`src/rtl/alif_param_serializer.sv`:
```
// Transmit side of the ALIF serial parameter-load link: snapshots the five loader fields and
// streams them MSB-first behind a one-cycle preamble, followed by a load_enable-low gap.
module alif_param_serializer #(
    parameter int FIELD_W    = 8,
    parameter int NUM_FIELDS = 5,
    parameter int GAP_CYCLES = 1
) (
    input  logic       clk,
    input  logic       reset_n,
    input  logic       enable,
    input  logic       start,
    input  logic       abort,
    input  logic [2:0] weight_a_in,
    input  logic [2:0] weight_b_in,
    input  logic [7:0] leak_rate_in,
    input  logic [7:0] threshold_min_in,
    input  logic [3:0] leak_cycles_in,
    output logic       serial_data_out,
    output logic       load_enable_out,
    output logic       busy,
    output logic       done,
    output logic       aborted
);

    localparam int FRAME_W = FIELD_W * NUM_FIELDS;
    localparam int GAP_W   = (GAP_CYCLES > 1) ? $clog2(GAP_CYCLES) : 1;

    typedef enum logic [1:0] {
        IDLE,
        PREAMBLE,
        SHIFT,
        GAP
    } state_t;

    state_t             state_reg, state_next;
    logic [2:0]         bit_cnt_reg, bit_cnt_next;
    logic [2:0]         field_cnt_reg, field_cnt_next;
    logic [GAP_W-1:0]   gap_cnt_reg, gap_cnt_next;
    logic [FRAME_W-1:0] shift_reg, shift_next;
    logic               abort_flag_reg, abort_flag_next;
    logic               serial_reg, serial_next;
    logic               load_en_reg, load_en_next;
    logic               busy_reg, busy_next;
    logic               done_reg, done_next;
    logic               aborted_reg, aborted_next;

    logic [FRAME_W-1:0] snapshot;
    logic               last_bit_of_field;
    logic               last_field;

    // Every field occupies a full slot on the wire, zero-extended on the left.
    assign snapshot = {5'b0, weight_a_in, 5'b0, weight_b_in, leak_rate_in,
                       threshold_min_in, 4'b0, leak_cycles_in};

    assign last_bit_of_field = (bit_cnt_reg == 3'(FIELD_W - 1));
    assign last_field        = (field_cnt_reg == 3'(NUM_FIELDS - 1));

    // Outputs are registered from the current state, so they trail the state by one cycle.
    always_comb begin
        state_next      = state_reg;
        bit_cnt_next    = bit_cnt_reg;
        field_cnt_next  = field_cnt_reg;
        gap_cnt_next    = gap_cnt_reg;
        shift_next      = shift_reg;
        abort_flag_next = abort_flag_reg;
        serial_next     = 1'b0;
        load_en_next    = 1'b0;
        busy_next       = 1'b0;
        done_next       = 1'b0;
        aborted_next    = 1'b0;

        case (state_reg)
            IDLE: begin
                if (start && !abort) begin
                    state_next      = PREAMBLE;
                    shift_next      = snapshot;
                    bit_cnt_next    = 3'd0;
                    field_cnt_next  = 3'd0;
                    gap_cnt_next    = '0;
                    abort_flag_next = 1'b0;
                end
            end
            PREAMBLE: begin
                busy_next    = 1'b1;
                load_en_next = 1'b1;
                if (abort) begin
                    state_next      = GAP;
                    abort_flag_next = 1'b1;
                end else begin
                    state_next = SHIFT;
                end
            end
            SHIFT: begin
                busy_next    = 1'b1;
                load_en_next = 1'b1;
                serial_next  = shift_reg[FRAME_W-1];
                shift_next   = {shift_reg[FRAME_W-2:0], 1'b0};
                bit_cnt_next = bit_cnt_reg + 3'd1;
                if (last_bit_of_field) begin
                    field_cnt_next = last_field ? 3'd0 : field_cnt_reg + 3'd1;
                end
                if (abort) begin
                    state_next      = GAP;
                    abort_flag_next = 1'b1;
                end else if (last_bit_of_field && last_field) begin
                    state_next = GAP;
                end
            end
            GAP: begin
                busy_next = 1'b1;
                if (gap_cnt_reg == GAP_W'(GAP_CYCLES - 1)) begin
                    done_next    = !abort_flag_reg;
                    aborted_next = abort_flag_reg;
                    gap_cnt_next = '0;
                    state_next   = IDLE;
                end else begin
                    gap_cnt_next = gap_cnt_reg + GAP_W'(1);
                end
            end
            default: state_next = IDLE;
        endcase
    end

    always_ff @(posedge clk or negedge reset_n) begin
        if (!reset_n) begin
            state_reg      <= IDLE;
            bit_cnt_reg    <= 3'd0;
            field_cnt_reg  <= 3'd0;
            gap_cnt_reg    <= '0;
            shift_reg      <= '0;
            abort_flag_reg <= 1'b0;
            serial_reg     <= 1'b0;
            load_en_reg    <= 1'b0;
            busy_reg       <= 1'b0;
            done_reg       <= 1'b0;
            aborted_reg    <= 1'b0;
        end else if (enable) begin
            state_reg      <= state_next;
            bit_cnt_reg    <= bit_cnt_next;
            field_cnt_reg  <= field_cnt_next;
            gap_cnt_reg    <= gap_cnt_next;
            shift_reg      <= shift_next;
            abort_flag_reg <= abort_flag_next;
            serial_reg     <= serial_next;
            load_en_reg    <= load_en_next;
            busy_reg       <= busy_next;
            done_reg       <= done_next;
            aborted_reg    <= aborted_next;
        end
    end

    assign serial_data_out = serial_reg;
    assign load_enable_out = load_en_reg;
    assign busy            = busy_reg;
    assign done            = done_reg;
    assign aborted         = aborted_reg;

endmodule

```
`config.mk`:
```
export PLATFORM = asap7
export DESIGN_NAME = alif_param_serializer
export DESIGN_NICKNAME = d
export VERILOG_FILES = /design/src/rtl/alif_param_serializer.sv
export SDC_FILE = /design/constraint.sdc
export NUM_CORES = 1
export LEC_CHECK = 0
export ABC_AREA = 0
export BUFFER_PORTS_ARGS = -buffer_cell BUFx3_ASAP7_75t_R
export CAP_MARGIN = 10
export CELL_PAD_IN_SITES_DETAIL_PLACEMENT = 2
export CELL_PAD_IN_SITES_GLOBAL_PLACEMENT = 2
export CORE_ASPECT_RATIO = 0.5
export CORE_MARGIN = 1
export CORE_UTILIZATION = 40
export CORNER = TC
export CTS_CLUSTER_DIAMETER = 50
export CTS_CLUSTER_SIZE = 24
export DETAILED_ROUTE_END_ITERATION = 8
export HOLD_SLACK_MARGIN = 6.0
export MAX_ROUTING_LAYER = M5
export PLACE_DENSITY_LB_ADDON = 0.25
export SLEW_MARGIN = 20
export SYNTH_ARGS = -nofsm -noshare
export SYNTH_HDL_FRONTEND = slang
export SYNTH_SLANG_ARGS = --single-unit
export TNS_END_PERCENT = 30
```
`constraint.sdc`:
```
# times in ps, capacitances in fF
create_clock -name clk -period 242 [get_ports clk]
set_input_delay 12.1 -clock clk [delete_from_list [all_inputs] [get_ports clk]]
set_output_delay 12.1 -clock clk [all_outputs]
set_load 2 [all_outputs]
```
# == Word-level counts from Yosys, hierarchy flattened ==
# Cells that the tools add are included.
# word_totals
reg_bits,55
inputBits,31
wordCells,64
# op_classes
n_addsub,3
eq_ne,10
muxes,25
n_reduce_logical,15
# op_table
operator,count
case mux 40 bit (2 select lines),1
two-way mux 40 bit,1
case mux 3 bit (2 select lines),2
AND reduction 4 bit,3
two-way mux 1 bit,11
two-way mux 3 bit,3
two-way mux 2 bit,4
case mux 2 bit (4 select lines),1
adder 3 x 1 -> 3 bit (second input constant),2
== test 3 bit (second input constant),2
inequality test 2 bit (second input constant),3
AND reduction 3 bit,2
nonzero test 2 bit,3
== test 2 bit (second input constant),2
case mux 1 bit (2 select lines),2
inequality test 3 bit (second input constant),1
OR reduction 3 bit,1
== test 2 x 1 -> 1 bit (second input constant),1
logical AND 1 bit,2
logical NOT 1 bit,2
logical NOT 2 bit,1
inequality test 2 x 1 -> 1 bit (second input constant),1
OR reduction 2 bit,1
adder 1 bit (second input constant),1

# == Logic depth before layout (Yosys ltp) ==
# Gate-level depths: netlist (run 1).
# depth
depth_word,5
depth_mapped,6

# == Least setup slack after synthesis (run 1) ==
# No wires, ideal clock.
# synth_timing
kind,register -> register
startpoint,reg state_reg[1]
endpoint,reg shift_reg[31]
setup_ps,27.5
arrival_time_ps,193.0
setup_slack_ps,21.5
path_stages_with_launch,7
path_cell_list,DFFASRHQNx1 INVx2 AO21x1 BUFx6f AND2x4 BUFx6f OAI22x1
# synth_between
elab_chain_cells,3
# synth_lines
element,line_no,source
"start, declared",35,"state_t state_reg, state_next;"
"start signal, assigned",138,state_reg <= state_next;
== test 2 bit or logical NOT 2 bit (tied branches),72,case (state_reg)
nonzero test 2 bit (no line) or inequality test 2 bit (tied branches),--,
AND reduction 3 bit (no line),--,
"end signal, assigned",142,shift_reg <= shift_next;
"end, declared",39,"logic [FRAME_W-1:0] shift_reg, shift_next;"
# Parallel ways exist; a longest one is shown, timed or not.
# A chain may end at the register's enable or synchronous reset.

# == Worst setup path in the final report (run 1) ==
# layout_timing
startpoint,reg state_reg[1]
endpoint,reg shift_reg[32]
# The elaborated chain is that of the path after synthesis.

==> impl_metrics.tcl, run 1 <==
set metrics [dict create \
    drt-m2-wl_um 427 \
    worstSetupStartpointType "flop" \
    placed_area_um2 47.68 \
    ir_drop_mv 5.286 \
    period_needed_ps 236.6 \
    synth_top_cell_by_area "DFFASRHQNx1" \
    dp.cells 417 \
    place_ws_ps 8.765 \
    grt_max_degree 55 \
    clock_latency_ps 61 \
    postSynthAreaPerCell_um2 0.1455 \
    antenna_left 0 \
    avgViaCountPerCell 6.827 \
    drc 0 \
    wl_m3_um 537 \
    end_kind "flop" \
    clk_pin_slew_worst_paths_ps 31 \
    p_leak_nw 36.64 \
    cp.required_ps 288 \
    synthCells 287 \
    gr-total-overflow 0 \
    final_util_pct 53.34 \
    min_path_type "primary input to flop" \
    largest_register_ffs 40 \
    clk_path_buf_depth 2 \
    drt_iter0_drc 77 \
    die_h_um 9.225 \
    first_global_vias 3361 \
    outcome "complete, no violations" \
    grt_pass1_wl_um 1649 \
    die_area_um2 151.7 \
    setup_ws_ps 5.390 \
    synth_top_area_share_pct 49.02 \
    syn_to_final_growth_pct 29.29 \
    hpwl_um 639.1 \
    cts_made_buffers 5 \
    fin_crit_sh_pct 97.77 \
    via_count 3345 \
    slew_headroom_pct 72.58 \
    worstPathCellList "INVx2, BUFx10, NAND2x1, BUFx6f, AO21x1, OA21x2" \
    synth_warnings 1 \
    tightest_slew_ps 87.76 \
    finalPower_mw 1.387 \
    crit_type "flop to flop" \
    wl_um 1053 \
    num_antenna_cells 0 \
    num_io_pins 36 \
    skew_ps 4.620 \
    row_count 26 \
    route.m4.wl_um 60 \
    synth-seq-cells 54 \
    synth_area_um2 41.76 \
    htreeDepth 2 \
    hold_slack_ps 8.719 \
    totalNegativeSetupSlack_ps 0 \
    fin_nets 468 \
    rsz0062_at_grt "yes" \
    drv_cap 0 \
    crit_path_top_delay_cell "DFFASRHQNx1" \
    drive_gt1_share_pct 37.44 \
    setup_viol 0 \
    clock-sinks 54 \
    powerDensity_mw_per_mm2 25690 \
    routabilityCongestion 0.6267 \
    report.final.slew_viol_count 0 \
    synthTopCellsByArea "DFFASRHQNx1, AO21x1, OA21x2" \
    synth-main-ff-cell "DFFASRHQNx1" \
    crit_path_max_incr_delay_ps 68 \
    core_area_um2 101.2 \
    grt_usage_pct 10.90 \
    max_freq_mhz 4226 \
    arrival_ps 282 \
    crit_fanout 34 \
    tritoncts "built" \
    io_buffer_count 35 \
    dr.pass1.iters 3 \
    start_util_pct 41.26 \
    ys_async_sr_fraction_pct 100.0 \
    hold_viol_final 0 \
    wl_per_cell_um 2.149 \
    stdcell_area_um2 53.99 \
    fin_cells 490 \
    cts_root_buf "BUFx4" \
    die_width_um 16.45 \
    seq_area_frac_synth_pct 49.02 \
    postCtsSetupBuffers 0 \
    synth_cell_type_count 31 \
]
-- power breakdown --
part	internal (mW)	leakage [nW]	switching [mW]
Clock	0.0456	0.952	0.0948
Sequential	0.428	9.34	0.0824
Combinational	0.369	26.3	0.367
-- synth_stat cells (2+ instances only) --
| cell type | number |
|---|---|
| DFFASRHQNx1 | 54 |
| AO21x1 | 51 |
| INVx1 | 40 |
| AND3x1 | 30 |
| OA21x2 | 27 |
| OAI22x1 | 15 |
| BUFx2 | 11 |
| BUFx6f | 7 |
| AND2x2 | 6 |
| NAND2x1 | 5 |
| AND4x1 | 4 |
| AO32x1 | 4 |
| OA211x2 | 4 |
| OAI21x1 | 4 |
| AOI21x1 | 3 |
| OR3x1 | 3 |
| AND2x4 | 2 |
| BUFx3 | 2 |
| NAND2x2 | 2 |
| OR4x1 | 2 |
-- routing by layer --
metal  global-route usage, %  part of all wire, %  vias to the layer above
M7                         -                    0                        -
M6                         -                    0                        0
M5                     1.942                  2.7                        0
M4                     2.288                  5.7                       29
M3                     16.82                   51                      163
M2                     19.81                   41                     1919
M1                         -                    -                     1234
-- cell families (layout without fill, tap and decap cells) --
kind of cell / count (synthesis) / after routing / share of synthesized area, %
AOI/OAI and AO/OA: 111 / 111 / 27.93
xor gates and xnor gates: 1 / 1 / 0.3841
DFF: 54 / 54 / 49.02
and+or+nand+nor: 58 / 58 / 13.16
other: 1 / 54 / 0.1047
buffers and inverters: 62 / 160 / 9.392
-- final cells by class --
type                            count  area, um2
Sequential cell                    54      20.47
Multi-Input combinational cell    170      17.32
Clock buffer                        5     0.5103
Inverter                           41      1.808
Timing Repair Buffer              111      9.492
Tie cell                           54      2.362
Fill cell                         703      47.22
Clock inverter                      3     0.5103
Tap cell                           52      1.516
-- placed cells by master, fill, tap and decap left out, types with 6 or more instances in the layout --
| master | count |
|---|---|
| AO21x1 | 51 |
| INVx1 | 40 |
| AND2x2 | 6 |
| DFFASRHQNx1 | 54 |
| BUFx3 | 43 |
| OAI22x1 | 15 |
| AND3x1 | 30 |
| BUFx2 | 63 |
| TIEHIx1 | 54 |
| OA21x2 | 27 |
-- worst max-delay path: cells and delay by family (launching register included) --
kind | cells | cell delay (ps)
AND/OR/NAND/NOR | 1 | 21
AO/OA/AOI/OAI | 2 | 48
flip-flops | 1 | 68
buffers and inverters | 3 | 75
-- what timing repair did --
action,CTS,global route
endpoints found under the hold margin,86,8
resized for setup,0,1
setup endpoints to repair,0,15
hold buffers,59,4
-- path summary, 6_finish.rpt --
| path | to | cells past startpoint | startpoint | slack, ps |
|---|---|---|---|---|
| setup reg to reg | shift_reg[32] | 6 | state_reg[1] | 5 |
| hold / removal | shift_reg[0] | 4 | start | 9 |
| max in group asynchronous | shift_reg[3] | 8 | reset_n | 126 |
| setup / recovery | shift_reg[32] | 6 | state_reg[1] | 5 |
| hold reg to reg | shift_reg[4] | 1 | shift_reg[3] | 57 |
| min in group asynchronous | load_enable_out | 6 | reset_n | 21 |
Note: power is estimated with default switching activity, not from simulation.
==> run 2: changes to the inputs <==
Settings changed: ABC_AREA 0 to 1, CORE_UTILIZATION 40 to 41.
==> impl_metrics.tcl, run 2 <==
set metrics [dict create \
    outcome "finished, violations left" \
    violations "negative setup slack" \
    period_needed_ps 247.8 \
    synth_top_cell_by_area "DFFASRHQNx1" \
    wl_per_cell_um 2.026 \
    clock_latency_ps 61 \
    stdcell_area_um2 57.90 \
    max_freq_mhz 4035 \
    internal_power_mw 0.6943 \
    io_buffer_count 35 \
    synthAdderAreaFrac_pct 0 \
    tightest_slew_ps 69.68 \
    postSynthAreaPerCell_um2 0.1597 \
    nFillCells 685 \
    die_width_um 16.48 \
    synth_warnings 1 \
    first_global_vias 3230 \
    worstSetupStartpointType "flop" \
    row_count 26 \
    synth.most_common_cell "OAI21x1" \
    dr.pass1.iters 4 \
    clk_path_buf_depth 2 \
    synth_top_area_share_pct 47.64 \
    start_util_pct 42.45 \
    dp.cells 415 \
    cts_made_buffers 5 \
    report.final.slew_viol_count 0 \
    ir_drop_mv 5.446 \
    finalPower_mw 1.245 \
    gr-total-overflow 0 \
    fin_cells 494 \
    drt_iter0_drc 65 \
    rsz0062_at_grt "yes" \
    hpwl_um 619.9 \
    synth-main-ff-cell "DFFASRHQNx1" \
    grt-busiest-layer "M3" \
    core_area_um2 101.2 \
    hold_slack_ps 6.905 \
    final_util_pct 57.20 \
    wl_um 1001 \
    multiInputGateArea_um2 20.16 \
    drv_cap 0 \
    placed_area_um2 50.42 \
    swShare_pct 44.22 \
    avgViaCountPerCell 6.314 \
    powerDensity_mw_per_mm2 21500 \
    drc 0 \
    p_sw_mw 0.5504 \
    slew_headroom_pct 78.22 \
    grt_pass1_wl_um 1627 \
    crit_fanout 32 \
    setup_viol 10 \
    tritoncts "built" \
    ys_async_sr_fraction_pct 100.0 \
    synth_area_um2 42.97 \
    crit_type "flop to flop" \
    synth_comb_area_leader "compound AO/OA/AOI/OAI gates" \
    yosys.area_share.simple_pct 18.70 \
    synth_xor_area_share_pct 1.120 \
    synthTopCellsByArea "DFFASRHQNx1, OAI21x1, NAND2x1" \
    largest_register_ffs 40 \
    synth_cell_type_count 26 \
    synth-seq-cells 54 \
    seqCellArea_um2 20.47 \
    fin_nets 472 \
    m3_usage_pct 18.22 \
    end_kind "flop" \
    grt_usage_pct 10.67 \
    power_frac_seq_pct 39.7 \
    synth_commonest_cells "OAI21x1, NAND2x1, DFFASRHQNx1" \
    cp.required_ps 300 \
    use_m2_pct 18.02 \
    antenna_left 0 \
    final_cell_mix "BUFx2, OAI21x1, DFFASRHQNx1, TIEHIx1, BUFx3" \
    seq_area_frac_synth_pct 47.64 \
    clock-sinks 54 \
    die_area_um2 152.2 \
    htreeDepth 2 \
    p_leak_nw 40.85 \
    synth-compound-area-share_pct 25.35 \
    pwr-share-comb_pct 49.4 \
    drive_gt1_share_pct 37.56 \
    routabilityCongestion 0.5408 \
    fin_crit_sh_pct 102.4 \
    grt_max_degree 55 \
    via_count 3119 \
    clk_pin_slew_worst_paths_ps 30 \
    min_path_type "primary input to flop" \
    cts_root_buf "BUFx4" \
    synthCells 269 \
    grt_util_m4_pct 2.104 \
    final_common_cell "BUFx2" \
    p_clk_share_pct 10.9 \
    num_antenna_cells 0 \
    skew_ps 5.179 \
    setup_ws_ps -5.810 \
    arrival_ps 305 \
    syn_to_final_growth_pct 34.75 \
    num_io_pins 36 \
    hold_viol_final 0 \
    die_h_um 9.239 \
]
-- run 2: changes by cell type after synthesis, sizes merged, moves of 3 or more --
cell   before  now
AND2        8    1
AND3       30    0
AND4        4    0
AO21       51    3
AOI21       3    6
BUF        21   16
INV        41   21
NAND2       7   61
NAND3       0    5
NOR2        1   11
OA21       27    1
OA211       4    0
OAI21       4   62
XOR2        0    3
-- run 2: per-layer routing --
layer | up-vias | part of all wire [%] | wire, um
M4 | 27 | 5.0 | 50
M2 | 1807 | 38 | 381
M7 | - | 0 | 0
M5 | 0 | 1.5 | 15
M6 | 0 | 0 | 0
M3 | 107 | 55 | 554
M1 | 1178 | - | -
-- run 2: stage by stage --
step | setup WS (ps) | TNS, ps
CTS | -1.048 | -1.340
finish | -5.810 | -22.51
global route | -12.07 | -195.7
detailed placement | -14.95 | -294.0
global placement | -6.703 | -110.2
floorplan | 11.15 | 0
-- run 2: cell families (layout without fill, tap and decap cells) --
| logic type | after synthesis | after routing |
|---|---|---|
| flip-flops | 54 | 54 |
| buffers and inverters | 37 | 157 |
| AO/OA/AOI/OAI | 90 | 90 |
| other | 1 | 54 |
| AND/OR/NAND/NOR | 84 | 84 |
| XOR/XNOR | 3 | 3 |
-- run 2: power by group through the flow --
stage / combinational, mW / clock (mW) / sequential (mW)
4_1_cts: 0.577 / 0.135 / 0.493
2_1_floorplan: 0.444 / 0 / 0.485
6_report: 0.615 / 0.135 / 0.495
3_5_place_dp: 0.539 / 0 / 0.503
3_3_place_gp: 0.524 / 0 / 0.497
5_1_grt: 0.645 / 0.143 / 0.503
-- run 2: worst paths after layout --
kind / from / cells after the start / end / slack (ps)
max reg2reg: state_reg[1] / 8 / shift_reg[20] / -6
min: enable / 4 / busy / 7
max: state_reg[1] / 8 / shift_reg[20] / -6
min in group asynchronous: reset_n / 5 / field_cnt_reg[2] / 10
max in group asynchronous: reset_n / 7 / shift_reg[9] / 140
min reg2reg: shift_reg[27] / 1 / shift_reg[28] / 57
-- run 2: critical path, stage by stage (launching register included) --
cell and delay, ps:
DFFASRHQNx1 78, BUFx3 31, INVx4 9, NAND2x2 13, BUFx16f 29, NAND2x1 25, OAI21x1 15, NAND2x1 16
OAI21x1 13
-- run 2: repair_timing --
item	4_1_cts	5_1_grt
gates cloned	1	1
pin swaps	2	6
setup buffers	3	2
hold endpoints to repair	87	11
hold buffers	59	3
endpoints found under the setup margin	26	34
gates resized for setup	2	17
-- run 2: cell type report --
class / count / area share, %
inverters: 21 / 1.838
clock inverters: 2 / 0.2770
multi-input cells: 177 / 34.83
well taps: 52 / 2.619
clock buffers: 6 / 1.007
repair buffers: 128 / 19.99
flip-flops and latches: 54 / 35.36
tie cells: 54 / 4.080
==> run 3: changes to the inputs <==
Settings changed: CORE_UTILIZATION 41 to 44.
Clock period 242 ps to 300 ps, I/O delays scaled along.
==> impl_metrics.tcl, run 3 (synthesis results as in run 2) <==
set metrics [dict create \
    routabilityCongestion 0.5477 \
    report.final.slew_viol_count 0 \
    core_area_um2 94.04 \
    via_count 3075 \
    final_common_cell "OAI21x1" \
    clock-sinks 54 \
    hold_start "leak_rate_in[5]" \
    wl_um 1078 \
    start_util_pct 45.69 \
    drive_gt1_share_pct 30.05 \
    r2r-end "shift_reg[14]" \
    gr-total-overflow 0 \
    reg2reg_from "state_reg[1]" \
    arrival_ps 348 \
    min_path_type "primary input to flop" \
    drc 0 \
    totalNegativeSetupSlack_ps 0 \
    crit_type "flop to flop" \
    grt_usage_pct 11.19 \
    nFillCells 617 \
    tritoncts "built" \
    die_width_um 15.98 \
    htreeDepth 2 \
    cts_made_buffers 5 \
    crit_fanout 39 \
    cts_resized 0 \
    num_antenna_cells 0 \
    first_global_vias 2995 \
    drt-m2-wl_um 418 \
    slew_headroom_pct 65.77 \
    powerDensity_mw_per_mm2 17090 \
    largest_register_ffs 40 \
    tightest_slew_ps 109.5 \
    grt_max_degree 55 \
    end_kind "flop" \
    period_needed_ps 290.9 \
    outcome "complete, no violations" \
    hold_viol_final 0 \
    clk_pin_slew_worst_paths_ps 34 \
    die_area_um2 143.6 \
    num_io_pins 36 \
    syn_to_final_growth_pct 25.93 \
    avgViaCountPerCell 6.599 \
    grt_pass1_wl_um 1579 \
    cp.required_ps 357 \
    clock_latency_ps 62 \
    wl_m3_um 573 \
    wl_per_cell_um 2.313 \
    rsz0062_at_grt "no" \
    final_cell_mix "OAI21x1, NAND2x1, BUFx2" \
    p_leak_nw 35.02 \
    dr.pass1.iters 4 \
    worstSetupStartpointType "flop" \
    fin_nets 446 \
    clk_path_buf_depth 2 \
    final_util_pct 57.53 \
    route.m4.wl_um 60 \
    setup_viol 0 \
    max_freq_mhz 3437 \
    row_count 25 \
    hpwl_um 573.3 \
    skew_ps 5.879 \
    cts_root_buf "BUFx4" \
    whs_path_depth 6 \
    drt_iter0_drc 92 \
    ir_drop_mv 4.430 \
    die_h_um 8.988 \
    antenna_left 0 \
    rrSetupSlack_ps 9 \
    hold_end "shift_reg[21]" \
    io_buffer_count 35 \
    fin_crit_sh_pct 96.98 \
    worstRegToRegCells 7 \
    drv_cap 0 \
    postCtsSetupBuffers 0 \
]
## run 3: cell types whose count changed in the layout (fill, tap and decap cells not counted), moves of 2 or more
cell	delta
INVx2	-2
BUFx16f	-2
BUFx6f	-3
BUFx4	-2
INVx1	+2
BUFx2	-4
BUFx3	-14
NAND2x2	-13
NAND2x1	+13
BUFx10	-2
INVx6	+2
## run 3: worst max-delay path, stage by stage (launching register included)
cell	delay, ps
DFFASRHQNx1	87
INVx4	25
NAND2x2	19
BUFx6f	35
NAND2x1	36
OAI21x1	20
NAND2x1	21
OAI21x1	16
## run 3: routing by layer
layer | part of all wire [%] | global-route usage (%)
M2 | 39 | 18.77
M3 | 53 | 18.92
M4 | 5.6 | 2.190
M5 | 2.4 | 1.601
M6 | 0 | -
M7 | 0 | -
## run 3: worst max path at each step
| stage | cells after the start | end | startpoint |
|---|---|---|---|
| after floorplan | 8 | shift_reg[22] | state_reg[1] |
| after global placement | 6 | shift_reg[19] | state_reg[0] |
| after detailed placement | 7 | shift_reg[20] | state_reg[1] |
| after CTS | 6 | shift_reg[21] | state_reg[0] |
| after global routing | 7 | shift_reg[14] | state_reg[1] |
| final | 7 | shift_reg[14] | state_reg[1] |
## run 3: through the flow
| stage | total power [mW] | instance area [um2] | hold slack, ps | cells | setup WS, ps |
|---|---|---|---|---|---|
| after global routing | 0.9578 | 54.11 | 7.186 | 466 | 4.185 |
| final | 0.9249 | 54.11 | 7.381 | 466 | 9.064 |
| after CTS | 0.9108 | 53.46 | 6.029 | 462 | 28.89 |
| after floorplan | 0.7492 | 45.29 | -6.163 | 322 | 69.15 |
| after detailed placement | 0.7880 | 48.49 | 38.64 | 397 | 30.06 |
| after global placement | 0.7741 | 48.49 | 37.94 | 397 | 36.99 |
## run 3: area by class of cell
type	count	area, um2	share of cell area, %
Sequential cell	54	20.47	37.83
Multi-Input combinational cell	177	19.41	35.87
Timing Repair Buffer	102	8.558	15.82
Tie cell	54	2.362	4.365
Tap cell	50	1.458	2.695
Inverter	21	1.035	1.913
Clock buffer	5	0.5103	0.9431
Clock inverter	3	0.3062	0.5659
## run 3: power by group
part | switching (mW) | internal (mW) | total [mW]
combinational | 0.254 | 0.151 | 0.404
sequential | 0.0962 | 0.309 | 0.405
clock | 0.0787 | 0.0369 | 0.116
total | 0.428 | 0.496 | 0.925
## run 3: timing repair
item / 4_1_cts / 5_1_grt
endpoints found under the hold margin: 88 / 15
hold buffers: 57 / 2
setup endpoints to repair: 0 / 0
